==> src/rtl/vending_pkg.sv <==
// Shared coin encodings, controller states and the coin-to-units helper for the
// multi-slot vending controller.
package vending_pkg;

  typedef enum logic [1:0] {
    COIN_NONE = 2'b00,
    COIN_5    = 2'b01,
    COIN_10   = 2'b10,
    COIN_25   = 2'b11
  } coin_e;

  typedef enum logic [1:0] {
    IDLE,
    COLLECT,
    VEND,
    CHANGE
  } state_e;

  // Value of a coin code in 5-unit steps.
  function automatic logic [2:0] coin_value(input logic [1:0] coin);
    logic [2:0] units;
    case (coin)
      COIN_5:  units = 3'd1;
      COIN_10: units = 3'd2;
      COIN_25: units = 3'd5;
      default: units = 3'd0;
    endcase
    return units;
  endfunction

endpackage

==> src/rtl/vend_stock_bank.sv <==
// Per-slot 4-bit stock counters that saturate at zero, with a registered
// sold-out flag per slot.
module vend_stock_bank
  import vending_pkg::*;
#(
  parameter int unsigned NUM_ITEMS  = 4,
  parameter int unsigned STOCK_INIT = 3,
  parameter int unsigned IdW        = 2
) (
  input  logic                 clk_sig,
  input  logic                 reset,
  input  logic                 dec_en,
  input  logic [IdW-1:0]       dec_idx,
  output logic [NUM_ITEMS-1:0] sold_out
);

  logic [3:0]           stock_q [NUM_ITEMS];
  logic [3:0]           stock_d [NUM_ITEMS];
  logic [NUM_ITEMS-1:0] sold_out_q, sold_out_d;

  always_comb begin
    for (int unsigned i = 0; i < NUM_ITEMS; i++) begin
      stock_d[i] = stock_q[i];
      if (dec_en && dec_idx == IdW'(i) && stock_q[i] != 4'd0) begin
        stock_d[i] = stock_q[i] - 4'd1;
      end
      // Flag follows the post-decrement count so it is visible alongside the vend.
      sold_out_d[i] = (stock_d[i] == 4'd0);
    end
  end

  always_ff @(posedge clk_sig or posedge reset) begin
    if (reset) begin
      for (int unsigned i = 0; i < NUM_ITEMS; i++) begin
        stock_q[i] <= 4'(STOCK_INIT);
      end
      sold_out_q <= '0;
    end else begin
      for (int unsigned i = 0; i < NUM_ITEMS; i++) begin
        stock_q[i] <= stock_d[i];
      end
      sold_out_q <= sold_out_d;
    end
  end

  assign sold_out = sold_out_q;

endmodule

==> src/rtl/vending_multi_fsm.sv <==
// Multi-slot coin vending controller: credit collection, vend, serial change and refund.
// Optional AUTO_VEND_EN macro enables legacy auto-vend of slot 0 once credit covers the price.
module vending_multi_fsm
  import vending_pkg::*;
#(
  parameter int unsigned PRICE_UNITS = 4,
  parameter int unsigned NUM_ITEMS   = 4,
  parameter int unsigned STOCK_INIT  = 3,
  parameter int unsigned MAX_UNITS   = 12,
  localparam int unsigned IdW        = (NUM_ITEMS > 1) ? $clog2(NUM_ITEMS) : 1,
  localparam int unsigned CW         = $clog2(MAX_UNITS + 1)
) (
  input  logic                 clk_sig,
  input  logic                 reset,
  input  logic [1:0]           coin_in,
  input  logic                 select_valid,
  input  logic [IdW-1:0]       select_id,
  input  logic                 cancel,
  output logic                 item_out,
  output logic [IdW-1:0]       item_id,
  output logic                 return5,
  output logic                 coin_reject,
  output logic                 busy,
  output logic [CW-1:0]        credit,
  output logic [NUM_ITEMS-1:0] sold_out
);

  state_e         state_q, state_d;
  logic [CW-1:0]  credit_q, credit_d;
  logic [CW-1:0]  change_q, change_d;
  logic [IdW-1:0] item_id_q, item_id_d;
  logic           item_out_q, item_out_d;
  logic           return5_q, return5_d;
  logic           coin_reject_q, coin_reject_d;
  logic           busy_q, busy_d;

  logic [2:0]     coin_units;
  int unsigned    credit_ext;
  logic           coin_fits;
  logic           sel_ok;
  logic           vend_go;
  logic [IdW-1:0] vend_idx;

  assign coin_units = coin_value(coin_in);
  assign credit_ext = 32'(credit_q);
  assign coin_fits  = (credit_ext + 32'(coin_units)) <= MAX_UNITS;
  // Out-of-range ids are rejected before the sold-out lookup is trusted.
  assign sel_ok     = (credit_ext >= PRICE_UNITS) && (32'(select_id) < NUM_ITEMS) &&
                      !sold_out[select_id];

  always_comb begin
    state_d       = state_q;
    credit_d      = credit_q;
    change_d      = change_q;
    item_id_d     = item_id_q;
    coin_reject_d = 1'b0;
    vend_go       = 1'b0;
    vend_idx      = select_id;
    unique case (state_q)
      IDLE: begin
        if (coin_in != COIN_NONE) begin
          if (coin_fits) begin
            credit_d = CW'(credit_ext + 32'(coin_units));
            state_d  = COLLECT;
          end else begin
            coin_reject_d = 1'b1;
          end
        end
      end
      COLLECT: begin
        if (cancel) begin
          state_d       = CHANGE;
          change_d      = credit_q;
          credit_d      = '0;
          coin_reject_d = (coin_in != COIN_NONE);
        end else if (select_valid) begin
          coin_reject_d = (coin_in != COIN_NONE);
          vend_go       = sel_ok;
`ifdef AUTO_VEND_EN
        end else if (credit_ext >= PRICE_UNITS && !sold_out[0]) begin
          coin_reject_d = (coin_in != COIN_NONE);
          vend_go       = 1'b1;
          vend_idx      = '0;
`endif
        end else if (coin_in != COIN_NONE) begin
          if (coin_fits) begin
            credit_d = CW'(credit_ext + 32'(coin_units));
          end else begin
            coin_reject_d = 1'b1;
          end
        end
      end
      VEND: begin
        coin_reject_d = (coin_in != COIN_NONE);
        state_d       = (change_q != '0) ? CHANGE : IDLE;
      end
      CHANGE: begin
        coin_reject_d = (coin_in != COIN_NONE);
        // change_q counts the pulse being shown now, so leave on the last one.
        if (change_q <= CW'(1)) begin
          change_d = '0;
          state_d  = IDLE;
        end else begin
          change_d = change_q - CW'(1);
        end
      end
      default: state_d = IDLE;
    endcase

    if (vend_go) begin
      state_d   = VEND;
      item_id_d = vend_idx;
      change_d  = CW'(credit_ext - PRICE_UNITS);
      credit_d  = '0;
    end

    item_out_d = vend_go;
    return5_d  = (state_d == CHANGE);
    busy_d     = (state_d == VEND) || (state_d == CHANGE);
  end

  always_ff @(posedge clk_sig or posedge reset) begin
    if (reset) begin
      state_q       <= IDLE;
      credit_q      <= '0;
      change_q      <= '0;
      item_id_q     <= '0;
      item_out_q    <= 1'b0;
      return5_q     <= 1'b0;
      coin_reject_q <= 1'b0;
      busy_q        <= 1'b0;
    end else begin
      state_q       <= state_d;
      credit_q      <= credit_d;
      change_q      <= change_d;
      item_id_q     <= item_id_d;
      item_out_q    <= item_out_d;
      return5_q     <= return5_d;
      coin_reject_q <= coin_reject_d;
      busy_q        <= busy_d;
    end
  end

  vend_stock_bank #(
    .NUM_ITEMS (NUM_ITEMS),
    .STOCK_INIT(STOCK_INIT),
    .IdW       (IdW)
  ) u_stock_bank (
    .clk_sig (clk_sig),
    .reset   (reset),
    .dec_en  (vend_go),
    .dec_idx (vend_idx),
    .sold_out(sold_out)
  );

  assign item_out    = item_out_q;
  assign item_id     = item_id_q;
  assign return5     = return5_q;
  assign coin_reject = coin_reject_q;
  assign busy        = busy_q;
  assign credit      = credit_q;

endmodule

==> config.mk <==
export PLATFORM = asap7
export DESIGN_NAME = vending_multi_fsm
export DESIGN_NICKNAME = d
export VERILOG_FILES = /design/src/rtl/vending_pkg.sv /design/src/rtl/vend_stock_bank.sv /design/src/rtl/vending_multi_fsm.sv
export SDC_FILE = /design/constraint.sdc
export NUM_CORES = 1
export LEC_CHECK = 0
export ABC_CLOCK_PERIOD_IN_PS = 310
export BUFFER_PORTS_ARGS = -buffer_cell BUFx2_ASAP7_75t_R
export CORE_MARGIN = 1
export CORE_UTILIZATION = 50
export CORNER = BC
export DETAILED_ROUTE_END_ITERATION = 16
export PLACE_DENSITY = 0.71
export SETUP_SLACK_MARGIN = 30.0
export SLEW_MARGIN = 25
export SYNTH_ARGS = -nofsm -noshare
export SYNTH_HDL_FRONTEND = slang
export SYNTH_SLANG_ARGS = --single-unit
==> constraint.sdc <==
# times in ps, capacitances in fF
create_clock -name clk_sig -period 310 [get_ports clk_sig]
set_input_delay 62 -clock clk_sig [delete_from_list [all_inputs] [get_ports clk_sig]]
set_output_delay 62 -clock clk_sig [all_outputs]
set_load 0.5 [all_outputs]
==> asap7_excerpts/config.mk <==
# Some lines of asap7/config.mk
# A value set with ?= is a default, which the design's own settings replace.
export DONT_USE_CELLS          = *x1p*_ASAP7* *xp*_ASAP7*
export DONT_USE_CELLS          += SDF* ICG*
export MIN_ROUTING_LAYER       ?= M2
export MIN_CLK_ROUTING_LAYER   ?= M4
export MAX_ROUTING_LAYER       ?= M7
==> asap7_excerpts/tech.lef <==
# Some lines of asap7/lef/asap7_tech_1x_201209.lef
LAYER M1
  TYPE ROUTING ;
  DIRECTION VERTICAL ;
  PITCH 0.036 ;
  WIDTH 0.018 ;
END M1
LAYER M2
  TYPE ROUTING ;
  DIRECTION HORIZONTAL ;
  WIDTH 0.018 ;
  PITCH 0.045 0.036 ;
END M2
LAYER M3
  TYPE ROUTING ;
  DIRECTION VERTICAL ;
  PITCH 0.036 ;
  WIDTH 0.018 ;
END M3
LAYER M4
  TYPE ROUTING ;
  DIRECTION HORIZONTAL ;
  PITCH 0.048 ;
  WIDTH 0.024 ;
END M4
LAYER M5
  TYPE ROUTING ;
  DIRECTION VERTICAL ;
  PITCH 0.048 ;
  WIDTH 0.024 ;
END M5
LAYER M6
  TYPE ROUTING ;
  DIRECTION HORIZONTAL ;
  PITCH 0.064 ;
  WIDTH 0.032 ;
END M6
LAYER M7
  TYPE ROUTING ;
  DIRECTION VERTICAL ;
  PITCH 0.064 ;
  WIDTH 0.032 ;
  TYPE ROUTING ;
  DIRECTION VERTICAL ;
END M7
# Some lines of asap7/lef/asap7sc7p5t_28_R_1x_220121a.lef
SITE asap7sc7p5t
  CLASS CORE ;
  SIZE 0.054 BY 0.270 ;
END asap7sc7p5t
==> asap7_excerpts/setRC.tcl <==
# Some lines of asap7/setRC.tcl
# kohm/um and fF/um, for estimates until the routed wires are extracted.
set_layer_rc -layer M2 -resistance 4.62311E-02 -capacitance 1.84542E-01
set_layer_rc -layer M3 -resistance 3.63251E-02 -capacitance 1.53955E-01
set_layer_rc -layer M4 -resistance 2.03083E-02 -capacitance 1.89434E-01
set_layer_rc -layer M5 -resistance 1.93005E-02 -capacitance 1.71593E-01
set_layer_rc -layer M6 -resistance 1.18619E-02 -capacitance 1.76146E-01
set_layer_rc -layer M7 -resistance 1.25311E-02 -capacitance 1.47030E-01
set_wire_rc -signal -resistance 3.23151E-02 -capacitance 1.73323E-01
set_wire_rc -clock -resistance 5.13971E-02 -capacitance 1.44549E-01
==> asap7_excerpts/cells.lib <==
/* Parts of the Liberty data used for synthesis and timing (excerpt, values as in the source).
   Cells: for some kinds of gate, the type with the most instances after synthesis (run 1). Some
   cells of the worst setup path after synthesis (run 1) are included. Some of that path's arcs have
   their delay table, in full. Where several tables fit an arc's edges, the slowest sets its delay;
   tables that set no delay on this path are left out. Further tables are examples, with their first
   few index points only. All files have the units and conditions of the first. Everything else is
   left out. */
/* asap7/lib/NLDM/asap7sc7p5t_AO_RVT_FF_nldm_211120.lib.gz */
library (asap7sc7p5t_AO_RVT_FF_nldm_211120) {
  delay_model : table_lookup;
  capacitive_load_unit (1,ff);
  leakage_power_unit : "1pW";
  time_unit : "1ps";
  voltage_unit : "1V";
  nom_temperature : 0;
  nom_voltage : 0.77;
  operating_conditions (PVT_0P77V_0C) {
    process : 1;
    temperature : 0;
    voltage : 0.77;
  }
  cell (AO21x1_ASAP7_75t_R) {
    area : 0.08748;
    leakage_power () {
      value : 82.0151;
    }
    pin (Y) {
      direction : output;
      function : "(A1 * A2) + (B)";
      max_capacitance : 46.08;
    }
    pin (A1) {
      direction : input;
      capacitance : 0.620008;
    }
    pin (A2) {
      direction : input;
      capacitance : 0.634173;
    }
    pin (B) {
      direction : input;
      capacitance : 0.634463;
    }
  }
}
/* asap7/lib/NLDM/asap7sc7p5t_INVBUF_RVT_FF_nldm_220122.lib.gz */
library (asap7sc7p5t_INVBUF_RVT_FF_nldm_211120) {
  lu_table_template (delay_template_7x7_x1) {
    variable_1 : input_net_transition;
    variable_2 : total_output_net_capacitance;
  }
  cell (BUFx2_ASAP7_75t_R) {
    area : 0.0729;
    pin (Y) {
      direction : output;
      function : "A";
      max_capacitance : 92.16;
      timing () {
        related_pin : "A";
        timing_sense : positive_unate;
        timing_type : combinational;
        cell_fall (delay_template_7x7_x1) {
          index_1 ("5, 10, 20, 40, 80, 160, 320");
          index_2 ("1.44, 2.88, 5.76, 11.52, 23.04, 46.08, 92.16");
          values ( \
            "13.3951, 15.6055, 19.421, 26.363, 39.8217, 66.6058, 120.096", \
            "15.033, 17.2451, 21.0313, 27.9712, 41.4448, 68.2199, 121.71", \
            "18.1586, 20.3794, 24.1683, 31.066, 44.5322, 71.325, 124.821", \
            "22.9131, 25.2633, 29.1814, 36.1697, 49.6531, 76.4239, 129.922", \
            "29.5341, 32.0679, 36.0939, 43.2757, 56.7233, 83.4518, 136.725", \
            "38.7051, 41.5085, 45.8997, 53.2235, 66.7106, 93.3994, 146.873", \
            "51.8613, 55.0698, 59.9474, 67.7138, 81.4166, 108.192, 161.789" \
          );
        }
      }
    }
    pin (A) {
      direction : input;
      capacitance : 0.577042;
    }
  }
  cell (INVx1_ASAP7_75t_R) {
    area : 0.04374;
    leakage_power () {
      value : 32.6162;
    }
    pin (Y) {
      direction : output;
      function : "!A";
      max_capacitance : 46.08;
    }
    pin (A) {
      direction : input;
      capacitance : 0.683716;
    }
  }
}
/* asap7/lib/NLDM/asap7sc7p5t_SIMPLE_RVT_FF_nldm_211120.lib.gz */
library (asap7sc7p5t_SIMPLE_RVT_FF_nldm_250407) {
  lu_table_template (delay_template_7x7) {
    variable_1 : input_net_transition;
    variable_2 : total_output_net_capacitance;
  }
  power_lut_template (power_template_7x7) {
    variable_1 : input_transition_time;
    variable_2 : total_output_net_capacitance;
  }
  cell (AND2x2_ASAP7_75t_R) {
    area : 0.08748;
    cell_leakage_power : 91.3895;
    leakage_power () {
      value : 91.3895;
    }
    pin (Y) {
      direction : output;
      function : "(A * B)";
      max_capacitance : 92.16;
      internal_power () {
        related_pin : "B";
        rise_power (power_template_7x7) {
          index_1 ("5, 10");
          index_2 ("1.44, 2.88, 5.76");
          values ( \
            "0.577474, 0.596758, 0.615319", \
            "0.568742, 0.585598, 0.606037" \
          );
        }
      }
    }
    pin (A) {
      direction : input;
      capacitance : 0.565527;
    }
    pin (B) {
      direction : input;
      capacitance : 0.577011;
    }
  }
  cell (FAx1_ASAP7_75t_R) {
    area : 0.20412;
    pin (CON) {
      direction : output;
      function : "(!A * !B) + (!A * !CI) + (!B * !CI)";
      max_capacitance : 46.08;
    }
    pin (SN) {
      direction : output;
      function : "(A * B * !CI) + (A * !B * CI) + (!A * B * CI) + (!A * !B * !CI)";
      max_capacitance : 46.08;
      timing () {
        related_pin : "CI";
        timing_sense : positive_unate;
        timing_type : combinational;
        when : "(A * !B)";
        cell_rise (delay_template_7x7) {
          index_1 ("5, 10, 20, 40, 80, 160, 320");
          index_2 ("0.72, 1.44, 2.88, 5.76, 11.52, 23.04, 46.08");
          values ( \
            "25.2989, 34.1257, 51.5621, 86.2676, 155.573, 294.061, 571.145", \
            "26.6817, 35.5693, 53.0608, 87.8148, 157.111, 295.631, 572.343", \
            "29.3073, 38.3929, 56.0334, 90.845, 160.242, 298.621, 575.542", \
            "33.3729, 43.3917, 61.7854, 96.9287, 166.413, 304.866, 581.686", \
            "39.1157, 50.5266, 71.0617, 108.455, 178.766, 317.382, 594.239", \
            "46.3712, 59.7343, 83.8411, 126.162, 201.722, 342.329, 619.291", \
            "55.4028, 71.3028, 99.82, 149.57, 235.904, 388.049, 669.512" \
          );
        }
      }
    }
    pin (A) {
      direction : input;
      capacitance : 2.04328;
    }
    pin (B) {
      direction : input;
      capacitance : 2.24198;
    }
    pin (CI) {
      direction : input;
      capacitance : 1.65129;
    }
  }
}
/* asap7/lib/NLDM/asap7sc7p5t_SEQ_RVT_FF_nldm_220123.lib */
library (asap7sc7p5t_SEQ_RVT_FF_nldm_220123) {
  power_lut_template (passive_power_template_7x1) {
    variable_1 : input_transition_time;
  }
  cell (DFFASRHQNx1_ASAP7_75t_R) {
    area : 0.37908;
    leakage_power () {
      value : 190.671;
    }
    pin (QN) {
      direction : output;
      function : "IQN";
      max_capacitance : 46.08;
    }
    pin (CLK) {
      direction : input;
      capacitance : 0.503152;
      internal_power () {
        when : "(!D * !RESETN * !SETN * !QN)";
        rise_power (passive_power_template_7x1) {
          index_1 ("5, 10, 20");
          values ( \
            "0.3345, 0.32966, 0.324972" \
          );
        }
      }
    }
    pin (D) {
      direction : input;
      capacitance : 0.623429;
    }
    pin (RESETN) {
      direction : input;
      capacitance : 0.802909;
    }
    pin (SETN) {
      direction : input;
      capacitance : 1.16446;
    }
    ff (IQN,IQNN) {
      clear : "!SETN";
      clocked_on : "CLK";
      next_state : "!D";
      preset : "!RESETN";
    }
  }
}
# Cells and area after synthesis (run 1), for the excerpt's cell types
[synth_cell_usage]
columns = ["cell_type", "n", "area_um2"]
rows = [
  ["DFFASRHQNx1", 35, 13.268],
  ["INVx1", 33, 1.443],
  ["AND2x2", 19, 1.662],
  ["AO21x1", 15, 1.312],
  ["BUFx2", 4, 0.292],
  ["FAx1", 1, 0.204],
  ["types not in the excerpt (27)", 109, 11.795],
  ["all cells", 216, 29.976],
]

# Cell delays on the worst setup path before layout (run 1)
# No wires, ideal clock.
[synth_path_start]
path_type = "input -> register"
input_arrival_ps = 62.0
[synth_path_arcs]
columns = ["cell_type", "arc", "edge_in_out", "input_slew_ps", "fanout", "output_load_fF", "arc_delay_ps", "out_arrival_ps"]
rows = [
  ["BUFx2", "A->Y", "fall->fall", 0.0, 6, 5.27, 17.2, 79.2],
  ["AO21x1", "A2->Y", "fall->fall", 16.1, 3, 2.74, 22.1, 101.2],
  ["NAND2x1", "B->Y", "fall->rise", 16.7, 1, 1.65, 12.5, 113.7],
  ["FAx1", "CI->SN", "rise->rise", 17.2, 2, 1.94, 43.7, 157.4],
  ["OAI21x1", "B->Y", "rise->fall", 47.1, 1, 0.53, 11.9, 169.4],
  ["AO221x1", "C->Y", "fall->fall", 14.2, 1, 0.69, 23.0, 192.3],
  ["BUFx3", "A->Y", "fall->fall", 8.9, 7, 5.87, 17.9, 210.2],
  ["INVx1", "A->Y", "fall->rise", 12.9, 2, 1.20, 8.8, 219.0],
  ["OR4x1", "C->Y", "rise->rise", 10.8, 1, 0.61, 12.4, 231.4],
  ["AND3x1", "B->Y", "rise->rise", 6.8, 1, 0.62, 16.8, 248.1],
]
[synth_capture]
t_arrival_ps = 248.1
t_required_ps = 295.1
setup_slack_ps = 47.0

==> impl_metrics.ini, run 1 <==
[clock_tree]
clk_pin_slew_ps = 24
postCtsSetupRepairBufs = 0
clock_latency_ps = 39
cts-root-buf = BUFx2
clock_path_buffers = 2
cts_made_buffers = 5
h-tree-depth = 2
cts_tree = built
clock_sinks = 35

[job]
maxCapViolCount = 0

[floorplan]
die_area_sq_um = 94.9
start_util_pct = 51.7
rows = 28
dieHeight_um = 9.74
pin_count = 22
design.core.area_sq_um = 58.0
die_x_um = 9.74

[timing]
rsz0062_at_grt = false
max_freq_mhz = 3730
post-route-period-util_pct = 86.6
slew_viol_final = 0
tightest_slew_ps = 158
relSlewSlack_pct = 50.6
fin_setup_tns_ps = 0
final-setup-viol-count = 0
clock_skew_ps = 4.28
timing.final.ws_setup_ps = 41.6
final-hold-violation-count = 0
min_period_ps = 268

[setup_path]
critPathLaunchType = flop
reg2reg_slack_ps = 42
cp_slowest_cell = DFFASRHQNx1
crit_type = flop to flop
cp_common_cell = INVx1
critPathBufInv = 2
crit_path_max_incr_delay_ps = 46
arrival_ps = 296
r2r-end = credit[0]
r2r_start = credit[0]
path_cells = INVx1 -> AND2x2 -> AO21x1 -> NAND2x1 -> FAx1 -> OAI21x1 -> AO221x2 -> INVx1 -> OR4x1 -> AND3x1
required_ps = 338
end_kind = flop
r2r_cells = 10
critPathTopFamily = compound AO/OA/AOI/OAI gates
path_max_fanout = 7

[finish]
diodes = 0
multi_input_area_sq_um = 14.3
final_net_count = 284
register_area_sq_um = 13.3
fillCellCount = 328
drive_above_1_share_pct = 30.4
area_growth_pct = 17.4
utilization_pct = 60.7

[drt]
m3_length_um = 238
wl_per_cell_um = 1.47
vias = 2083
wirelength_um = 488
wl_m4_um = 32
m2Wirelength_um = 202
route.antenna.remaining_nets = 0
drtIter0Drc = 37
drc_errors = 0
vias_per_cell = 6.27
highest_layer = M5
drt_pass1_iterations = 4

[placement]
hpwl_um = 378
portBuffers = 21
place_worst_setup_slack_ps = 13.6
gp_congestion = 0.569

[synthesis]
syn_inst = 216
synth_seq_cells = 35
ys_seq_area_share_pct = 44.3
syn_avg_cell_area_sq_um = 0.139
synth_cell_types = 33
ys.warnings.count = 1
netlist_area_sq_um = 30.0

[global_routing]
grt_pass1_wl_um = 820
grt_max_degree = 22
overflow = 0
grtUsageTotal_pct = 6.51
grt_pass1_vias = 1848

[hold_path]
whs_path_depth = 1
hold_end = u_stock_bank.stock_q[15]
min-delay-start = u_stock_bank.stock_q[15]
hp-class = flop to flop

[power]
p_leak_uw = 0.0173
power_per_cell_area_mw_per_mm2 = 22300
max-vdd-ir-drop_mv = 4.52

[status]
status = finished, final reports clean
[worst max-delay path by stage]
| stage | to | startpoint | depth (start not counted) |
|---|---|---|---|
| after global routing | credit[1] | credit[0] | 10 |
| after floorplan | credit[0] | coin_in[1] | 10 |
| after global placement | credit[1] | coin_in[0] | 10 |
| after CTS | credit[0] | credit[0] | 10 |
| final | credit[0] | credit[0] | 10 |
| after detailed placement | credit[0] | coin_in[0] | 10 |
[cell type report]
| class | instances | area share, % |
|---|---|---|
| tie | 35 | 4.35 |
| multi-input combinational | 136 | 40.8 |
| sequential | 35 | 37.7 |
| tap | 56 | 4.64 |
| inverter | 36 | 4.64 |
| timing repair buffer | 26 | 5.59 |
| clock buffer | 7 | 2.03 |
| clock inverter | 1 | 0.249 |
[per-stage QoR]
step                total power (uW)  instance area [sq um]  hold WS, ps  std cells
floorplan                        627                   31.5         37.8        250
global placement                 672                   34.4         39.9        324
detailed placement               675                   34.4         40.2        324
CTS                              784                   35.2         40.8        332
global route                     811                   35.2         42.2        332
finish                           783                   35.2         41.1        332
[cell families after synthesis]
| family | synth area share (%) |
|---|---|
| other | 0.146 |
| buffers and inverters | 7.78 |
| AND/OR/NAND/NOR | 25.1 |
| adder cells (fa/ha/maj) | 0.681 |
| AO/OA/AOI/OAI | 19.4 |
| XOR/XNOR | 2.68 |
| flip-flops | 44.3 |
[cell usage in the layout (no fill, tap or decap), types with 2 or more instances in the layout]
| cell type | synthesis | final |
|---|---|---|
| AND2x2 | 19 | 19 |
| AND3x1 | 14 | 14 |
| AND4x1 | 6 | 6 |
| AND5x1 | 3 | 3 |
| AO21x1 | 15 | 15 |
| AO31x2 | 2 | 2 |
| AOI211x1 | 3 | 3 |
| AOI21x1 | 7 | 7 |
| BUFx2 | 4 | 26 |
| BUFx3 | 3 | 5 |
| BUFx8 | 0 | 2 |
| DFFASRHQNx1 | 35 | 35 |
| INVx1 | 33 | 33 |
| INVx2 | 2 | 2 |
| NAND2x1 | 13 | 13 |
| NOR2x1 | 9 | 9 |
| OA211x2 | 3 | 3 |
| OA21x2 | 10 | 10 |
| OAI21x1 | 4 | 4 |
| OAI22x1 | 2 | 2 |
| OR2x2 | 5 | 5 |
| OR3x1 | 2 | 2 |
| OR4x1 | 8 | 8 |
| TIEHIx1 | 1 | 35 |
| XNOR2x2 | 3 | 3 |
| XOR2x2 | 2 | 2 |
[worst register-to-register path: stages, from the launching register on]
cell         delay [ps]
DFFASRHQNx1          46
INVx1                13
AND2x2               21
AO21x1               22
NAND2x1              15
FAx1                 46
OAI21x1              14
AO221x2              37
INVx1                13
OR4x1                13
AND3x1               17
[synth_stat cells]
library cell	number	share of area (%)
DFFASRHQNx1	35	44
INVx1	33	4.8
AND2x2	19	5.5
AO21x1	15	4.4
AND3x1	14	4.1
NAND2x1	13	3.8
OA21x2	10	3.4
NOR2x1	9	2.6
OR4x1	8	2.7
AOI21x1	7	2.7
AND4x1	6	2.0
OR2x2	5	1.5
BUFx2	4	0.97
OAI21x1	4	1.6
AND5x1	3	1.2
AOI211x1	3	1.8
BUFx3	3	0.88
OA211x2	3	1.2
XNOR2x2	3	1.6
AO31x2	2	1.6
INVx2	2	0.39
OAI22x1	2	0.97
OR3x1	2	0.58
XOR2x2	2	1.1
AO211x2	1	0.78
AO221x1	1	0.49
AO222x2	1	0.58
BUFx6f	1	0.49
FAx1	1	0.68
INVx3	1	0.24
NAND3x1	1	0.54
NOR3x1	1	0.54
TIEHIx1	1	0.15
[power by group]
group          total, uW  internal (uW)  switching (uW)
logic                384            199             185
registers            287            230            57.5
clock network        111           52.7            58.6
[sequential cells by signal (all words and copies together), names as in the netlist]
signal,flops
busy,1
change_q,4
coin_reject,1
credit,4
item_id,2
item_out,1
return5,1
state_q,1
u_stock_bank.sold_out,4
u_stock_bank.stock_q,16
[metal layers]
metal  GRT usage (%)  vias to the layer above
M1                 -                      803
M2              15.6                     1168
M3              12.1                       93
M4              1.94                       19
M5              2.20                        0
M6                 0                        0
M7                 0                        -
[repair_timing]
action,4_1_cts,5_1_grt
resized for setup,0,1
setup endpoints to repair,0,2
endpoints found under the hold margin,0,0
hold buffers,0,0
Note: power is estimated with default switching activity, not from simulation.
==> run 2: changes to the inputs <==
- CORE_UTILIZATION: 50 -> 51
- PLACE_DENSITY: 0.71 -> 0.72
==> impl_metrics.ini, run 2 (synthesized netlist as in run 1, its figures left out) <==
[status]
status = finished, final reports clean

[finish]
utilization_pct = 61.4
diodes = 0
fillCellCount = 328
fin_area_sq_um = 35.3
largest_reg_flops = 16
final_net_count = 285
register_area_sq_um = 13.3
drive_above_1_share_pct = 30.7
area_growth_pct = 17.9
regMostFlops = u_stock_bank.stock_q
multi_input_area_sq_um = 14.3
stdcell_count = 333
final_cell_mix = DFFASRHQNx1, TIEHIx1, INVx1

[placement]
hpwl_um = 370
dpl.cell_count = 322
post_dp_cell_area_sq_um = 34.2
gp_congestion = 0.573
portBuffers = 21
place_worst_setup_slack_ps = 14.4

[setup_path]
path_max_fanout = 4
arrival_ps = 297
critPathLaunchType = flop
end_kind = flop
crit_type = flop to flop
r2r_cells = 11
required_ps = 338

[clock_tree]
clk_pin_slew_ps = 25
cts-root-buf = BUFx2
h-tree-depth = 2
cts_made_buffers = 5
cts_tree = built
clock_sinks = 35
clock_path_buffers = 2
clock_latency_ps = 39

[power]
p_leak_uw = 0.0176
max-vdd-ir-drop_mv = 4.03
power_per_cell_area_mw_per_mm2 = 22500

[timing]
post-route-period-util_pct = 86.9
final-hold-violation-count = 0
timing.final.ws_setup_ps = 40.5
tightest_slew_ps = 147
clock_skew_ps = 4.23
rsz0062_at_grt = false
final-setup-viol-count = 0
slew_viol_final = 0
fin_setup_tns_ps = 0
max_freq_mhz = 3710
relSlewSlack_pct = 54.1
min_period_ps = 269

[drt]
wirelength_um = 487
wl_per_cell_um = 1.46
vias_per_cell = 6.17
route.antenna.remaining_nets = 0
drc_errors = 0
drt_pass1_iterations = 4
drtIter0Drc = 29
vias = 2053

[floorplan]
dieHeight_um = 9.67
start_util_pct = 52.1
design.core.area_sq_um = 57.6
die_area_sq_um = 93.4
rows = 28
die_x_um = 9.67
pin_count = 22

[global_routing]
overflow = 0
grt_pass1_wl_um = 829
grt_max_degree = 22
grtUsageTotal_pct = 7.04
grt_pass1_vias = 1883

[hold_path]
whs_path_depth = 1
hp-class = flop to flop

[job]
maxCapViolCount = 0
## run 2: changes by cell type in the layout (fill, tap and decap cells not counted), sizes merged
cell  before  now
BUF       33   34
## run 2: per-layer routing
layer  wire length, um  up-vias  track usage [%]
M5                  15        0             2.03
M4                  40       20             2.59
M7                   0        -                0
M1                   -      805                -
M2                 203     1132             16.6
M6                   0        0                0
M3                 228       96             13.3
## run 2: area by class of cell
class,count,area share (%)
Clock buffer,7,2.02
Clock inverter,1,0.248
Inverter,36,4.62
Multi-Input combinational cell,136,40.6
Sequential cell,35,37.6
Tap cell,56,4.62
Tie cell,35,4.33
Timing Repair Buffer,27,5.98
## run 2: worst paths after layout
check                                         startpoint                        to  slack, ps
worst max-delay path                           credit[0]                 credit[2]         41
worst min-delay path            u_stock_bank.stock_q[11]  u_stock_bank.stock_q[11]         41
worst max register to register                 credit[0]                 credit[2]         41
worst min register to register  u_stock_bank.stock_q[11]  u_stock_bank.stock_q[11]         41
max in group asynchronous                          reset                state_q[0]        185
min in group asynchronous                          reset   u_stock_bank.stock_q[6]         54
## run 2: power breakdown
part	internal, uW	switching [uW]
sequential	230	60.4
combinational	208	185
clock	52.7	58.6
## run 2: critical path, stage by stage, from the launching register on
cell,delay [ps]
DFFASRHQNx1,49
INVx1,16
AND2x2,19
AO21x1,19
NAND2x1,11
FAx1,37
BUFx3,20
OAI21x1,5
AO221x2,23
BUFx6f,16
AND5x1,30
AO21x1,12
## run 2: stage by stage
step	total power [uW]	hold slack, ps
after floorplan	627	37.8
after global routing	823	42.4
after global placement	668	39.4
after detailed placement	670	40.1
after CTS	789	40.4
final	794	40.7
## run 2: repair_timing
item	4_1_cts	5_1_grt
pin swaps	1	1
endpoints found under the setup margin	3	4
hold buffers	0	0
setup buffers	2	1
gates resized for setup	0	1
==> run 3: changes to the inputs <==
- CORE_ASPECT_RATIO: not set -> 0.8
==> impl_metrics.ini, run 3 (synthesized netlist as in run 1, its figures left out) <==
[status]
status = finished, final reports clean

[drt]
drc_errors = 0
route.antenna.remaining_nets = 0
wl_m4_um = 35
vias = 2058
m3_length_um = 235
drt_pass1_iterations = 4
m2Wirelength_um = 204
wirelength_um = 491
drtIter0Drc = 42
vias_per_cell = 6.33
wl_per_cell_um = 1.51

[clock_tree]
h-tree-depth = 2
clk_pin_slew_ps = 23
cts_tree = built
postCtsSetupRepairBufs = 0
cts_made_buffers = 5
cts-root-buf = BUFx2
clock_path_buffers = 2
clock_latency_ps = 38
clock_sinks = 35

[global_routing]
grt_pass1_vias = 1890
grt_pass1_wl_um = 816
grt_max_degree = 21
grtUsageTotal_pct = 6.83
overflow = 0

[power]
max-vdd-ir-drop_mv = 4.36
power_per_cell_area_mw_per_mm2 = 22400
p_leak_uw = 0.0172
swShare_pct = 38.1
p_sw_uw = 298
p_int_uw = 483
combinationalPowerShare_pct = 48.7
clock_power_share_pct = 14.2
seq_power_share_pct = 37.1

[placement]
gp_congestion = 0.527
portBuffers = 21
hpwl_um = 384

[setup_path]
crit_type = flop to flop
critPathLaunchType = flop
required_ps = 337
arrival_ps = 296
end_kind = flop
path_max_fanout = 7

[finish]
area_growth_pct = 16.4
final_net_count = 283
regMostFlops = u_stock_bank.stock_q
largest_reg_flops = 16
diodes = 0
fillCellCount = 354
drive_above_1_share_pct = 30.2
final_cell_mix = DFFASRHQNx1, TIEHIx1, INVx1
utilization_pct = 60.6

[job]
maxCapViolCount = 0

[timing]
min_period_ps = 269
final-setup-viol-count = 0
tightest_slew_ps = 146
post-route-period-util_pct = 86.7
slew_viol_final = 0
fin_setup_tns_ps = 0
final-hold-violation-count = 0
whs_ps = 40.0
clock_skew_ps = 2.85
relSlewSlack_pct = 54.5
max_freq_mhz = 3720
rsz0062_at_grt = false

[floorplan]
rows = 25
design.core.area_sq_um = 57.6
dieHeight_um = 8.86
pin_count = 22
start_util_pct = 52.0
die_area_sq_um = 93.6
die_x_um = 10.6

[hold_path]
hp-class = flop to flop
-- run 3: cell type report --
cell class / count / area [sq um] / share of cell area [%]
Multi-Input combinational cell: 136 / 14.3 / 41.1
Sequential cell: 35 / 13.3 / 38.0
Timing Repair Buffer: 25 / 1.88 / 5.39
Inverter: 36 / 1.63 / 4.68
Tie cell: 35 / 1.53 / 4.39
Tap cell: 50 / 1.46 / 4.18
Clock buffer: 8 / 0.787 / 2.26
-- run 3: worst paths after layout --
path / start / to / slack (ps) / cells after the start
min in group asynchronous: reset / u_stock_bank.stock_q[6] / 53 / 2
max in group asynchronous: reset / change_q[1] / 188 / 3
worst min-delay path: u_stock_bank.stock_q[15] / u_stock_bank.stock_q[15] / 40 / 1
worst max-delay path: credit[0] / credit[1] / 41 / 10
worst max register to register: credit[0] / credit[1] / 41 / 10
worst min register to register: u_stock_bank.stock_q[15] / u_stock_bank.stock_q[15] / 40 / 1
-- run 3: stage by stage --
stage	area, sq um	power [uW]	instances	setup WS, ps
final	34.9	781	325	41.2
after global routing	34.9	809	325	34.1
after CTS	34.9	781	325	38.8
after detailed placement	34.1	675	317	16.1
after global placement	34.1	672	317	19.8
after floorplan	31.5	627	250	47.0
-- run 3: power groups by stage --
stage,sequential [uW],clock (uW),combinational [uW]
CTS,289,111,381
floorplan,279,0,349
detailed placement,294,0,380
finish,289,111,380
global route,293,116,400
global placement,294,0,378
-- run 3: critical path: stages, from the launching register on --
cell         delay, ps
DFFASRHQNx1         47
INVx1               13
AND2x2              20
AO21x1              22
NAND2x1             16
FAx1                46
OAI21x1             13
AO221x2             37
INVx1               12
OR4x1               14
AND3x1              17
-- run 3: repair_timing --
| item | in CTS | in global routing |
|---|---|---|
| gates resized for setup | 0 | 1 |
| setup endpoints to repair | 0 | 1 |
| hold buffers | 0 | 0 |
| hold endpoints to repair | 0 | 0 |
-- run 3: per-layer routing --
metal  track usage [%]  part of all wire [%]  up-vias
M3                12.8                    48       92
M5                2.35                   3.3        0
M2                16.0                    42     1142
M4                2.34                   7.1       23
M1                   -                     -      801
M6                   0                     0        0
M7                   0                     0        -
